### src/rtl/mio_bus_responder_if.sv
// CPU-side memory/IO handshake bundle for mio_bus_responder.
// The CPU holds CPU_MIO high until MIO_ready is sampled high.
interface mio_bus_responder_if;
    logic        CPU_MIO;
    logic        mem_w;
    logic [31:0] addr_bus;
    logic [31:0] Data_write;
    logic [31:0] Data_read;
    logic        MIO_ready;

    modport master (output CPU_MIO, mem_w, addr_bus, Data_write,
                    input  Data_read, MIO_ready);
    modport slave  (input  CPU_MIO, mem_w, addr_bus, Data_write,
                    output Data_read, MIO_ready);
endinterface

### src/rtl/mio_bus_responder.sv
// CPU memory/IO responder: decodes RAM, GPIO and switch regions and completes each access with a one-cycle MIO_ready.
// Optional macro MIO_BUSERR_EN adds a bus_err output for unmapped accesses and switch writes.
module mio_bus_responder #(
    parameter int WAIT_CYCLES = 2,
    parameter int GPIO_W      = 16
) (
    input  logic              clk,
    input  logic              rst,
    mio_bus_responder_if.slave bus,
    output logic              ram_we,
    output logic [9:0]        ram_addr,
    output logic [31:0]       ram_din,
    input  logic [31:0]       ram_dout,
    input  logic [15:0]       switches,
    output logic [GPIO_W-1:0] gpio_out
`ifdef MIO_BUSERR_EN
    ,
    output logic              bus_err
`endif
);

    typedef enum logic [1:0] {IDLE, ACCESS, WAIT, DONE} state_t;
    typedef enum logic [1:0] {RGN_RAM, RGN_GPIO, RGN_SW, RGN_NONE} region_t;

    localparam logic [3:0] WAIT_LOAD = (WAIT_CYCLES > 0) ? 4'(WAIT_CYCLES - 1) : 4'd0;

    state_t  state;
    region_t region;
    logic    wr;
    logic [3:0] wait_cnt;

    function automatic region_t decode(input logic [3:0] nib);
        case (nib)
            4'h0:    return RGN_RAM;
            4'hE:    return RGN_GPIO;
            4'hF:    return RGN_SW;
            default: return RGN_NONE;
        endcase
    endfunction

    // Only the region and word address of the latched address are ever used,
    // so those are what get stored; ram_addr/ram_din are the latch registers.
    always_ff @(posedge clk) begin
        if (rst) begin
            state         <= IDLE;
            region        <= RGN_RAM;
            wr            <= 1'b0;
            wait_cnt      <= 4'd0;
            ram_addr      <= 10'd0;
            ram_din       <= 32'h0;
            ram_we        <= 1'b0;
            gpio_out      <= '0;
            bus.Data_read <= 32'h0;
            bus.MIO_ready <= 1'b0;
`ifdef MIO_BUSERR_EN
            bus_err       <= 1'b0;
`endif
        end else begin
            bus.MIO_ready <= 1'b0;
            ram_we        <= 1'b0;
`ifdef MIO_BUSERR_EN
            bus_err       <= 1'b0;
`endif
            case (state)
                IDLE: begin
                    if (bus.CPU_MIO) begin
                        region   <= decode(bus.addr_bus[31:28]);
                        wr       <= bus.mem_w;
                        ram_addr <= bus.addr_bus[11:2];
                        ram_din  <= bus.Data_write;
                        // Strobe is raised here so it is high for exactly the ACCESS cycle
                        ram_we   <= bus.mem_w && (decode(bus.addr_bus[31:28]) == RGN_RAM);
                        state    <= ACCESS;
                    end
                end
                ACCESS: begin
                    if (region == RGN_RAM) begin
                        if (WAIT_CYCLES > 0) begin
                            wait_cnt <= WAIT_LOAD;
                            state    <= WAIT;
                        end else begin
                            state <= DONE;
                        end
                    end else begin
                        if (region == RGN_GPIO && wr)
                            gpio_out <= ram_din[GPIO_W-1:0];
                        state <= DONE;
                    end
                end
                WAIT: begin
                    if (wait_cnt == 4'd0) state <= DONE;
                    else                  wait_cnt <= wait_cnt - 4'd1;
                end
                DONE: begin
                    bus.MIO_ready <= 1'b1;
                    if (!wr) begin
                        case (region)
                            RGN_RAM:  bus.Data_read <= ram_dout;
                            RGN_GPIO: bus.Data_read <= 32'(gpio_out);
                            RGN_SW:   bus.Data_read <= {16'h0, switches};
                            default:  bus.Data_read <= 32'h0;
                        endcase
                    end
`ifdef MIO_BUSERR_EN
                    bus_err <= (region == RGN_NONE) || (region == RGN_SW && wr);
`endif
                    state <= IDLE;
                end
                default: state <= IDLE;
            endcase
        end
    end

endmodule

### src/flat_wrapper.sv
// flat-port wrapper written by rule: the top's interface ports become plain ports
module mio_bus_responder_flat 
#(
    parameter int WAIT_CYCLES = 2,
    parameter int GPIO_W      = 16
)
  (clk, rst, ram_we, ram_addr, ram_din, ram_dout, switches, gpio_out, bus_CPU_MIO, bus_mem_w, bus_addr_bus, bus_Data_write, bus_Data_read, bus_MIO_ready);
  mio_bus_responder_if bus_i ();
  input  logic clk;
  input  logic rst;
  output logic ram_we;
  output logic [9:0] ram_addr;
  output logic [31:0] ram_din;
  input  logic [31:0] ram_dout;
  input  logic [15:0] switches;
  output logic [GPIO_W-1:0] gpio_out;
  input wire logic [$bits(bus_i.CPU_MIO)-1:0] bus_CPU_MIO;
  input wire logic [$bits(bus_i.mem_w)-1:0] bus_mem_w;
  input wire logic [$bits(bus_i.addr_bus)-1:0] bus_addr_bus;
  input wire logic [$bits(bus_i.Data_write)-1:0] bus_Data_write;
  output wire logic [$bits(bus_i.Data_read)-1:0] bus_Data_read;
  output wire logic [$bits(bus_i.MIO_ready)-1:0] bus_MIO_ready;
  assign bus_i.CPU_MIO = bus_CPU_MIO;
  assign bus_i.mem_w = bus_mem_w;
  assign bus_i.addr_bus = bus_addr_bus;
  assign bus_i.Data_write = bus_Data_write;
  assign bus_Data_read = bus_i.Data_read;
  assign bus_MIO_ready = bus_i.MIO_ready;
  mio_bus_responder #(.WAIT_CYCLES(WAIT_CYCLES), .GPIO_W(GPIO_W)) u_core (.clk(clk), .rst(rst), .bus(bus_i), .ram_we(ram_we), .ram_addr(ram_addr), .ram_din(ram_din), .ram_dout(ram_dout), .switches(switches), .gpio_out(gpio_out));
endmodule
### config.mk
export PLATFORM = ihp-sg13g2
export DESIGN_NAME = mio_bus_responder_flat
export DESIGN_NICKNAME = d
export VERILOG_FILES = /design/src/rtl/mio_bus_responder_if.sv /design/src/rtl/mio_bus_responder.sv /design/src/flat_wrapper.sv
export SDC_FILE = /design/constraint.sdc
export NUM_CORES = 1
export LEC_CHECK = 0
export ABC_AREA = 1
export BUFFER_PORTS_ARGS = -buffer_cell sg13g2_buf_2
export CORE_AREA = 20 20 180 143
export DETAILED_ROUTE_END_ITERATION = 8
export DIE_AREA = 0 0 200 163
export HOLD_SLACK_MARGIN = 0.08
export PLACE_DENSITY = 0.84
export RECOVER_POWER = 100
export SETUP_SLACK_MARGIN = 0.02
export SLEW_MARGIN = 20
export SYNTH_ARGS = -nofsm -noshare
export SYNTH_HDL_FRONTEND = slang
export SYNTH_SLANG_ARGS = --single-unit
### constraint.sdc
create_clock -name clk -period 0.85 [get_ports clk]
set_input_delay 0.0425 -clock clk [delete_from_list [all_inputs] [get_ports clk]]
set_output_delay 0.0425 -clock clk [all_outputs]
set_load 0.005 [all_outputs]
# Yosys cells after proc, flatten, opt, wreduce, memory -nomap -nowiden

Cells that the tools add are included.

Output and inout bits: 92
Word-level logic and storage cells: 53
Register bits after elaboration: 101
Bits of input ports: 116

Equality and inequality tests: 11
Reduce and logical (&&, ||, !) cells: 14
Bitwise gates (word level): 4
$add $sub $neg: 1
Multiplexer cells: 13

Operators with widths:

| kind                                                                    | number |
|---|---|
| 32-bit one-hot mux with 3 select lines                                  | 1 |
| 2-bit two-way mux                                                       | 5 |
| 4-bit == test, second input constant                                    | 2 |
| 4-bit logical NOT                                                       | 2 |
| 4-bit two-way mux                                                       | 2 |
| 2-bit one-hot mux with 4 select lines                                   | 1 |
| 4-bit one-hot mux with 2 select lines                                   | 1 |
| 2-bit == test, second input constant                                    | 3 |
| 2-bit logical NOT                                                       | 3 |
| 2-bit one-hot mux with 3 select lines                                   | 1 |
| 2-bit AND reduction                                                     | 3 |
| 3-bit AND reduction                                                     | 2 |
| 2-bit by 1-bit == test with 1-bit output, second input constant         | 2 |
| 2-bit by 1-bit inequality test with 1-bit output, second input constant | 2 |
| 2-bit inequality test, second input constant                            | 2 |
| 1-bit NOT                                                               | 4 |
| 4-bit by 1-bit subtractor with 4-bit output, second input constant      | 1 |
| 3-bit OR reduction                                                      | 1 |
| 1-bit logical AND                                                       | 2 |
| 1-bit two-way mux                                                       | 2 |
| 2-bit nonzero test                                                      | 1 |

# Longest topological paths before layout

Gate-level depths: netlist (run 1).

Depth after elaboration: 7
Depth in mapped cells: 8
Depth with buffers taken out: 7

# Worst setup path after synthesis (run 1)

No wires, ideal clock.

Kind: register -> register
From: register u_core.state[0]
To: register u_core.gpio_out[0]
Data required time: 0.727 ns
Stages on the path, launching flop included: 8
Setup slack: -0.002 ns
Setup time: 0.123 ns
Period minus slack after synthesis: 0.852 ns
Buffers on the path: 2
Arrival time: 0.729 ns
Path through: dfrbpq_1 > inv_1 > nor3_1 > nand2b_1 > buf_2 > buf_4 > o21ai_1 > a21oi_1

Cells in the longest elaborated chain, start to end: 2

Ends and longest elaborated chain:

| item                                     | RTL line                | source |
|---|---|---|
| from (decl)                              | mio_bus_responder.sv:27 | `state_t state;` |
| from (signal assigned)                   | mio_bus_responder.sv:45 | `state <= IDLE;` |
| from (signal assigned)                   | mio_bus_responder.sv:73 | `state <= ACCESS;` |
| from (signal assigned)                   | mio_bus_responder.sv:80 | `state <= WAIT;` |
| 2-bit by 1-bit == test with 1-bit output | mio_bus_responder.sv:64 | `case (state)` |
| 3-bit AND reduction (no line)            | n/a                     |  |
| to (signal assigned)                     | mio_bus_responder.sv:86 | `gpio_out <= ram_din[GPIO_W-1:0];` |
| to (decl)                                | mio_bus_responder.sv:15 | `output logic [GPIO_W-1:0] gpio_out` |

No other way between the ends.
A chain may end at the register's enable or synchronous reset.

# Worst setup path after layout (run 1)

From: register u_core.state[1]
To: register u_core.state[0]

Cells in the longest elaborated chain, start to end: 3
Elaborated cells between the ends (all ways): 8
Those cells by class: eq/ne (5); mux (1); reduce/logical (2)

Ends and longest elaborated chain:

| item                                                                                                       | RTL line |
|---|---|
| 2-bit == test / 2-bit logical NOT (equally long branches)                                                  | mio_bus_responder.sv:64 |
| 2-bit by 1-bit inequality test with 1-bit output (no line) / 2-bit inequality test (equally long branches) | n/a |
| 2-bit AND reduction (no line)                                                                              | n/a |

Parallel ways exist; a longest one is shown, timed or not.

==> flow_summary_export.csv, run 1 <==
group,metric,value,unit
cells_and_area,drive_above_1_share,28.7,%
setup_path,critPathArrivalTime,1170,ps
power_and_ir_drop,internal_power,11.8,mW
yosys,yosys_register_bits,101,
power_and_ir_drop,pwr-share-comb,22.2,%
cells_and_area,final_core_util,81.9,%
setup_path,critical_path_class,"reg2reg",
grt,grt_max_degree,17,
run_status,status,"finished, violations left",
power_and_ir_drop,pwr_density_cell,983,nW/um2
clock_tree,insertion_delay,300,ps
drt,drc_errors,0,
sta,skew,5.24,ps
power_and_ir_drop,p_leak,382,nW
yosys,yosys.area.top_type,"dfrbpq_1",
place,placed_cell_area,11500,um2
grt,track_usage,11.2,%
place,post-place-ws,-116,ps
power_and_ir_drop,p_seq_share,49.1,%
clock_tree,clock-root-buffer,"buf_8",
floorplan,start_util,45.0,%
sta,rsz0062_at_grt,"yes",
cells_and_area,n_antenna_cell,0,
grt,antenna_found_initial,0,
grt,grt_overflow,0,
sta,setup_slack,-146,ps
sta,maxSlewHeadroom,90.2,%
setup_path,cp_max_fo,4,
drt,ant_nets,0,
cells_and_area,syn2layout_area_growth,82.0,%
grt,grt_pass1_vias,5367,
clock_tree,cts_tree,"done",
floorplan,die_h,163,um
sta,fmax,1000,MHz
drt,metal3_length,11400,um
clock_tree,cts.clk_slew.worst_paths,30,ps
yosys,synth_cell_type_count,23,
yosys,syn_inst,520,
drt,wl_per_cell,28.8,um
drt,drt-metal2-wl,15400,um
cells_and_area,nNetsFinal,1119,
cells_and_area,final_cell_mix,"buf_1, buf_2, dlygate4sd3_1",
drt,drtIter0Drc,439,
sta,setup_violations,94,
place,finalWeightedCongestion,0.605,
place,dp.cells,864,
yosys,seq_area_frac_synth,58.7,%
yosys,ys_warn_count,1,
yosys,yosys-top-cells-area,"dfrbpq_1, a21oi_1, o21ai_1",
power_and_ir_drop,irDropWorstVdd,14200,uV
sta,final_hold_viol_count,0,
sta,drv_fanout,1,
drt,drtPass1Iterations,5,
yosys,postSynthAreaPerCell,16.2,um2
run_status,violations,"fanout limit, setup timing",
cells_and_area,stdcell_area,15300,um2
clock_tree,clock_sinks,101,
drt,vias,5618,
clock_tree,cts_buffers,17,
clock_tree,htreeDepth,4,
yosys,synth_area,8430,um2
setup_path,critical_path_required,1030,ps
power_and_ir_drop,netSwitchingPower,3.27,mW
drt,dr_wl_metal4,2320,um
drt,post_drt_via_cell_ratio,5.55,
job,drv_cap,0,
floorplan,core,18700,um2
setup_path,critPathLaunchType,"register",
grt,grt_pass1_wl,40600,um
cells_and_area,final_common_cell,"buf_1",
sta,period_share,117,%
sta,maxSlewViolCount,0,
drt,wl,29100,um
floorplan,row_count,31,
setup_path,cp-end-kind,"register",
power_and_ir_drop,power.share.clock,28.7,%
clock_tree,cts_buffer_depth,2,
floorplan,die-area,32600,um2
floorplan,ios,208,
yosys,synth_top_area_share,58.7,%
yosys,ys.flop_type,"dfrbpq_1",
sta,tightest_slew,245,ps
place,io_buffers,189,
cells_and_area,stdcell_count,1012,
cells_and_area,nFillCells,650,
place,dp_hpwl,17100,um
floorplan,taps,0,
power_and_ir_drop,swShare,21.7,%
hold_path,hp-class,"in2reg",
floorplan,die_w,200,um
sta,finalCriticalPeriod,996,ps
[per-layer routing]
layer	up-vias	track usage, %	share of wire (%)
Metal1	2671	-	-
Metal2	2632	30.2	53
Metal3	309	15.9	39
Metal4	6	0.659	8.0
Metal5	-	0	0.086
[per-stage QoR]
| step | power [mW] | hold WS [ps] | setup TNS, ps |
|---|---|---|---|
| after floorplan | 8.34 | 148 | 0 |
| after global placement | 9.43 | 195 | -2530 |
| after detailed placement | 9.49 | 206 | -4120 |
| after CTS | 14.7 | -45.3 | -720 |
| after global routing | 15.5 | 162 | -7830 |
| final | 15.1 | 140 | -4330 |
[layout make-up]
cell class,count,area [um2],share of cell area [%]
repair buffers,399,5190,33.8
inverters,75,455,2.97
clock inverters,11,59.9,0.390
multi-input cells,308,3200,20.8
tie cells,101,733,4.78
clock buffers,17,749,4.88
flip-flops and latches,101,4960,32.3
[sequential cells by signal (all words and copies together), names as in the netlist]
| register | flops |
|---|---|
| u_core.ram_addr | 10 |
| u_core.wr | 1 |
| u_core.state | 2 |
| u_core.bus.MIO_ready | 1 |
| u_core.region | 2 |
| u_core.ram_we | 1 |
| u_core.wait_cnt | 4 |
| u_core.ram_din | 32 |
| u_core.gpio_out | 16 |
| u_core.bus.Data_read | 32 |
[power groups by stage]
stage / sequential (mW) / clock, mW / combinational (mW)
after floorplan: 7.39 / 0 / 0.952
after global placement: 7.40 / 0 / 2.03
after detailed placement: 7.42 / 0 / 2.07
after CTS: 7.38 / 4.34 / 2.96
after global routing: 7.44 / 4.55 / 3.56
final: 7.40 / 4.33 / 3.35
[final timing paths]
kind	from	end	slack, ps	depth (start not counted)
min	rst	u_core.gpio_out[9]	140	5
min reg2reg	u_core.ram_din[23]	u_core.ram_din[23]	280	2
max reg2reg	u_core.state[1]	u_core.state[0]	-150	6
max	u_core.state[1]	u_core.state[0]	-150	6
[logic make-up (layout without fill, tap and decap cells)]
| kind of cell | after synthesis | count (layout) | share of synthesized area (%) |
|---|---|---|---|
| buffers and inverters | 110 | 502 | 8.84 |
| XOR/XNOR | 1 | 1 | 0.172 |
| other | 1 | 101 | 0.0861 |
| AND/OR/NAND/NOR | 138 | 138 | 13.9 |
| AO/OA/AOI/OAI | 169 | 169 | 18.4 |
| flip-flops | 101 | 101 | 58.7 |
[critical path, stage by stage (launching register included)]
cell and delay (ps):
dfrbpq_2 210, buf_1 100, inv_1 70, buf_2 120, o21ai_1 130, nor3_1 130, and2_1 120
[cell usage after synthesis (2+ instances only)]
master    instances
nand2_1          13
buf_4             5
nand4_1           2
buf_2            20
inv_1            71
o21ai_1          76
nor3_1           21
dfrbpq_1        101
inv_2             3
nor2_1           52
nand2_2           3
buf_1            10
nand3_1           5
nor4_1           10
a21oi_1          85
a22oi_1           8
nor2b_1          26
nor2_2            4
[repair_timing]
action,CTS,global route
hold buffers,101,1
pin swaps,34,30
resized for setup,125,58
endpoints found under the setup margin,99,100
setup buffers,13,7
hold endpoints to repair,82,1
Power figures use the tool's default switching activity.
==> run 2: changes to the inputs <==
--- a/config.mk
+++ b/config.mk
@@ -5,13 +5,12 @@
 export SDC_FILE = /design/constraint.sdc
 export NUM_CORES = 1
 export LEC_CHECK = 0
-export ABC_AREA = 1
 export BUFFER_PORTS_ARGS = -buffer_cell sg13g2_buf_2
 export CORE_AREA = 20 20 180 143
 export DETAILED_ROUTE_END_ITERATION = 8
 export DIE_AREA = 0 0 200 163
 export HOLD_SLACK_MARGIN = 0.08
-export PLACE_DENSITY = 0.84
+export PLACE_DENSITY = 0.85
 export RECOVER_POWER = 100
 export SETUP_SLACK_MARGIN = 0.02
 export SLEW_MARGIN = 20
==> run 2 against run 1 <==
The flow still finishes with violations (fanout limit, setup timing). Combinational power shrank 35%. Largest power group unchanged. First-iteration DRC count shrank 5.0%. Non-clock buffer count shrank 14. Sequential share of layout area grew 0.11 points. Largest cell class is now sequential cells. Highest routed layer is now Metal4.
==> flow_summary_export.csv, run 2 <==
group,metric,value,unit
floorplan,row_count,31,
clock_tree,cts_tree,"done",
place,dp_hpwl,17500,um
grt,grt_overflow,0,
drt,vias,5621,
place,dp.cells,814,
setup_path,critical_path_class,"reg2reg",
sta,fin_tns_setup,-8220,ps
setup_path,cp-end-kind,"register",
clock_tree,insertion_delay,300,ps
sta,fmax,961,MHz
sta,rsz0062_at_grt,"yes",
floorplan,die_h,163,um
power_and_ir_drop,power.share.clock,32.8,%
cells_and_area,syn2layout_area_growth,80.3,%
drt,ant_nets,0,
floorplan,start_util,45.3,%
power_and_ir_drop,pwr-share-comb,16.1,%
grt,grt_pass1_wl,39900,um
yosys,yosys-top-cells-area,"dfrbpq_1, nand2_1, a21oi_1",
clock_tree,clock_sinks,101,
power_and_ir_drop,p_total,13.5,mW
yosys,synth_top_area_share,58.3,%
cells_and_area,nNetsFinal,1061,
yosys,ys_warn_count,1,
drt,wl,31200,um
power_and_ir_drop,netSwitchingPower,2.62,mW
yosys,syn_inst,479,
yosys,yosys-top-cells-count,"nand2_1, dfrbpq_1, a21oi_1",
job,drv_cap,0,
yosys,seq_area_frac_synth,58.3,%
setup_path,endpoint,"u_core.gpio_out[12]",
sta,finalCriticalPeriod,1040,ps
yosys,synth_area,8480,um2
cells_and_area,drive_above_1_share,40.7,%
yosys,ys.flop_type,"dfrbpq_1",
cells_and_area,nFillCells,629,
setup_path,r2r_slack,-190,ps
place,post-place-ws,-131,ps
setup_path,cp_num_buf_inv,3,
power_and_ir_drop,pwr_density_cell,880,nW/um2
cells_and_area,stdcell_count,958,
drt,wl_per_cell,32.5,um
drt,drc_errors,0,
setup_path,critical_path_required,1020,ps
floorplan,taps,0,
setup_path,critPathArrivalTime,1210,ps
setup_path,r2r_end,"u_core.gpio_out[12]",
place,finalWeightedCongestion,0.590,
yosys,yosysMostFrequentCell,"nand2_1",
run_status,violations,"fanout limit, setup timing",
yosys,yosys.area.top_type,"dfrbpq_1",
sta,setup_slack,-190,ps
floorplan,die_w,200,um
setup_path,crit_top_cell,"buf_4",
sta,maxSlewHeadroom,88.2,%
power_and_ir_drop,irDropWorstVdd,16100,uV
cells_and_area,reg.largest.list,"u_core.bus.Data_read x32, u_core.ram_din x32, u_core.gpio_out x16",
clock_tree,cts_buffers,17,
setup_path,crit_cells,7,
floorplan,die-area,32600,um2
setup_path,crit_start,"u_core.state[0]",
hold_path,hp-class,"in2reg",
yosys,synth_cell_type_count,30,
clock_tree,htreeDepth,4,
grt,antenna_found_initial,0,
sta,tightest_slew,296,ps
clock_tree,cts_buffer_depth,2,
yosys,yosys_register_bits,101,
setup_path,cp_top_family,"simple AND/OR/NAND/NOR gates",
sta,setup_violations,99,
sta,drv_fanout,1,
clock_tree,cts.clk_slew.worst_paths,30,ps
cells_and_area,stdcell_area,15300,um2
setup_path,crit-reg2reg-launch,"u_core.state[0]",
yosys,postSynthAreaPerCell,17.7,um2
setup_path,critPathSlowestCell,"dfrbpq_2",
run_status,status,"finished, violations left",
drt,post_drt_via_cell_ratio,5.87,
clock_tree,clock-root-buffer,"buf_8",
cells_and_area,n_antenna_cell,0,
place,placed_cell_area,11500,um2
cells_and_area,final_cell_mix,"buf_1, buf_2, nand2_2",
sta,skew,4.72,ps
sta,maxSlewViolCount,0,
power_and_ir_drop,swShare,19.5,%
setup_path,max_stage_delay,210,ps
power_and_ir_drop,internal_power,10.8,mW
setup_path,rr_worst_depth,7,
drt,drtIter0Drc,417,
grt,grt_pass1_vias,5275,
sta,final_hold_viol_count,0,
place,io_buffers,189,
sta,period_share,122,%
setup_path,cp_max_fo,5,
floorplan,core,18700,um2
setup_path,critPathLaunchType,"register",
power_and_ir_drop,p_seq_share,51.0,%
hold_path,worstHoldPathCells,4,
drt,drtPass1Iterations,4,
floorplan,ios,208,
grt,grt_max_degree,17,
cells_and_area,final_common_cell,"buf_1",
power_and_ir_drop,p_leak,387,nW
setup_path,worstPathCellList,"nor2b_2, buf_1, nand4_1, buf_4, buf_4, nand2_1, a21oi_1",
grt,track_usage,11.2,%
## run 2: cell count changes in the layout (fill, tap and decap cells not counted), moves of 18 or more
cell / before / now
nor2_2: 26 / 7
inv_1: 78 / 14
nand2_2: 8 / 104
dlygate4sd3_1: 102 / 84
o21ai_1: 76 / 2
a21oi_1: 58 / 6
a21oi_2: 27 / 73
nand2_1: 8 / 33
## run 2: repair_timing
action | 4_1_cts | 5_1_grt
setup endpoints to repair | 99 | 101
hold endpoints to repair | 84 | 0
setup buffers | 21 | 14
pin swaps | 78 | 88
gates resized for setup | 142 | 120
hold buffers | 84 | 0
## run 2: how the worst min path moves through the flow
stage	start	to	slack [ps]
detailed placement	bus_Data_write[17]	u_core.ram_din[17]	220
floorplan	bus_mem_w	u_core.ram_we	130
global route	ram_dout[11]	u_core.bus.Data_read[11]	90
CTS	ram_dout[14]	u_core.bus.Data_read[14]	90
finish	ram_dout[0]	u_core.bus.Data_read[0]	100
global placement	bus_addr_bus[11]	u_core.ram_addr[9]	210
## run 2: area by class of cell
| type | count | area [um2] | share of cell area, % |
|---|---|---|---|
| tie | 101 | 733 | 4.79 |
| multi-input combinational | 335 | 3910 | 25.6 |
| inverter | 4 | 27.2 | 0.178 |
| clock inverter | 11 | 59.9 | 0.392 |
| sequential | 101 | 4960 | 32.4 |
| clock buffer | 21 | 778 | 5.09 |
| timing repair buffer | 385 | 4830 | 31.6 |
## run 2: cells by family after synthesis
kind of cell           Yosys count  synth area share [%]
AOI/OAI and AO/OA              101                  12.6
buffers and inverters           42                  4.84
DFF                            101                  58.3
muxes                           16                  3.42
other                            1                0.0856
and+or+nand+nor                218                  20.7
## run 2: routing by layer
metal	routed length [um]	GRT usage (%)
Metal2	17200	31.6
Metal3	11200	14.2
Metal4	2800	1.11
Metal5	0	0
## run 2: power groups by stage
stage / registers [mW] / clock network, mW / logic (mW)
global route: 6.88 / 4.64 / 2.28
floorplan: 6.88 / 0 / 0.596
finish: 6.87 / 4.42 / 2.17
CTS: 6.84 / 4.40 / 1.83
detailed placement: 6.89 / 0 / 1.20
global placement: 6.88 / 0 / 1.17
## run 2: worst register-to-register path: stages, from the launching register on
cell	delay, ps
dfrbpq_2	210
nor2b_2	140
buf_1	90
nand4_1	120
buf_4	120
buf_4	90
nand2_1	50
a21oi_1	80
## run 2: through the flow
stage               util, %  hold slack, ps
finish                 81.7             105
detailed placement     61.3             217
global placement       61.3             212
CTS                    78.6            85.2
global route           81.7            91.7
floorplan                 -             131
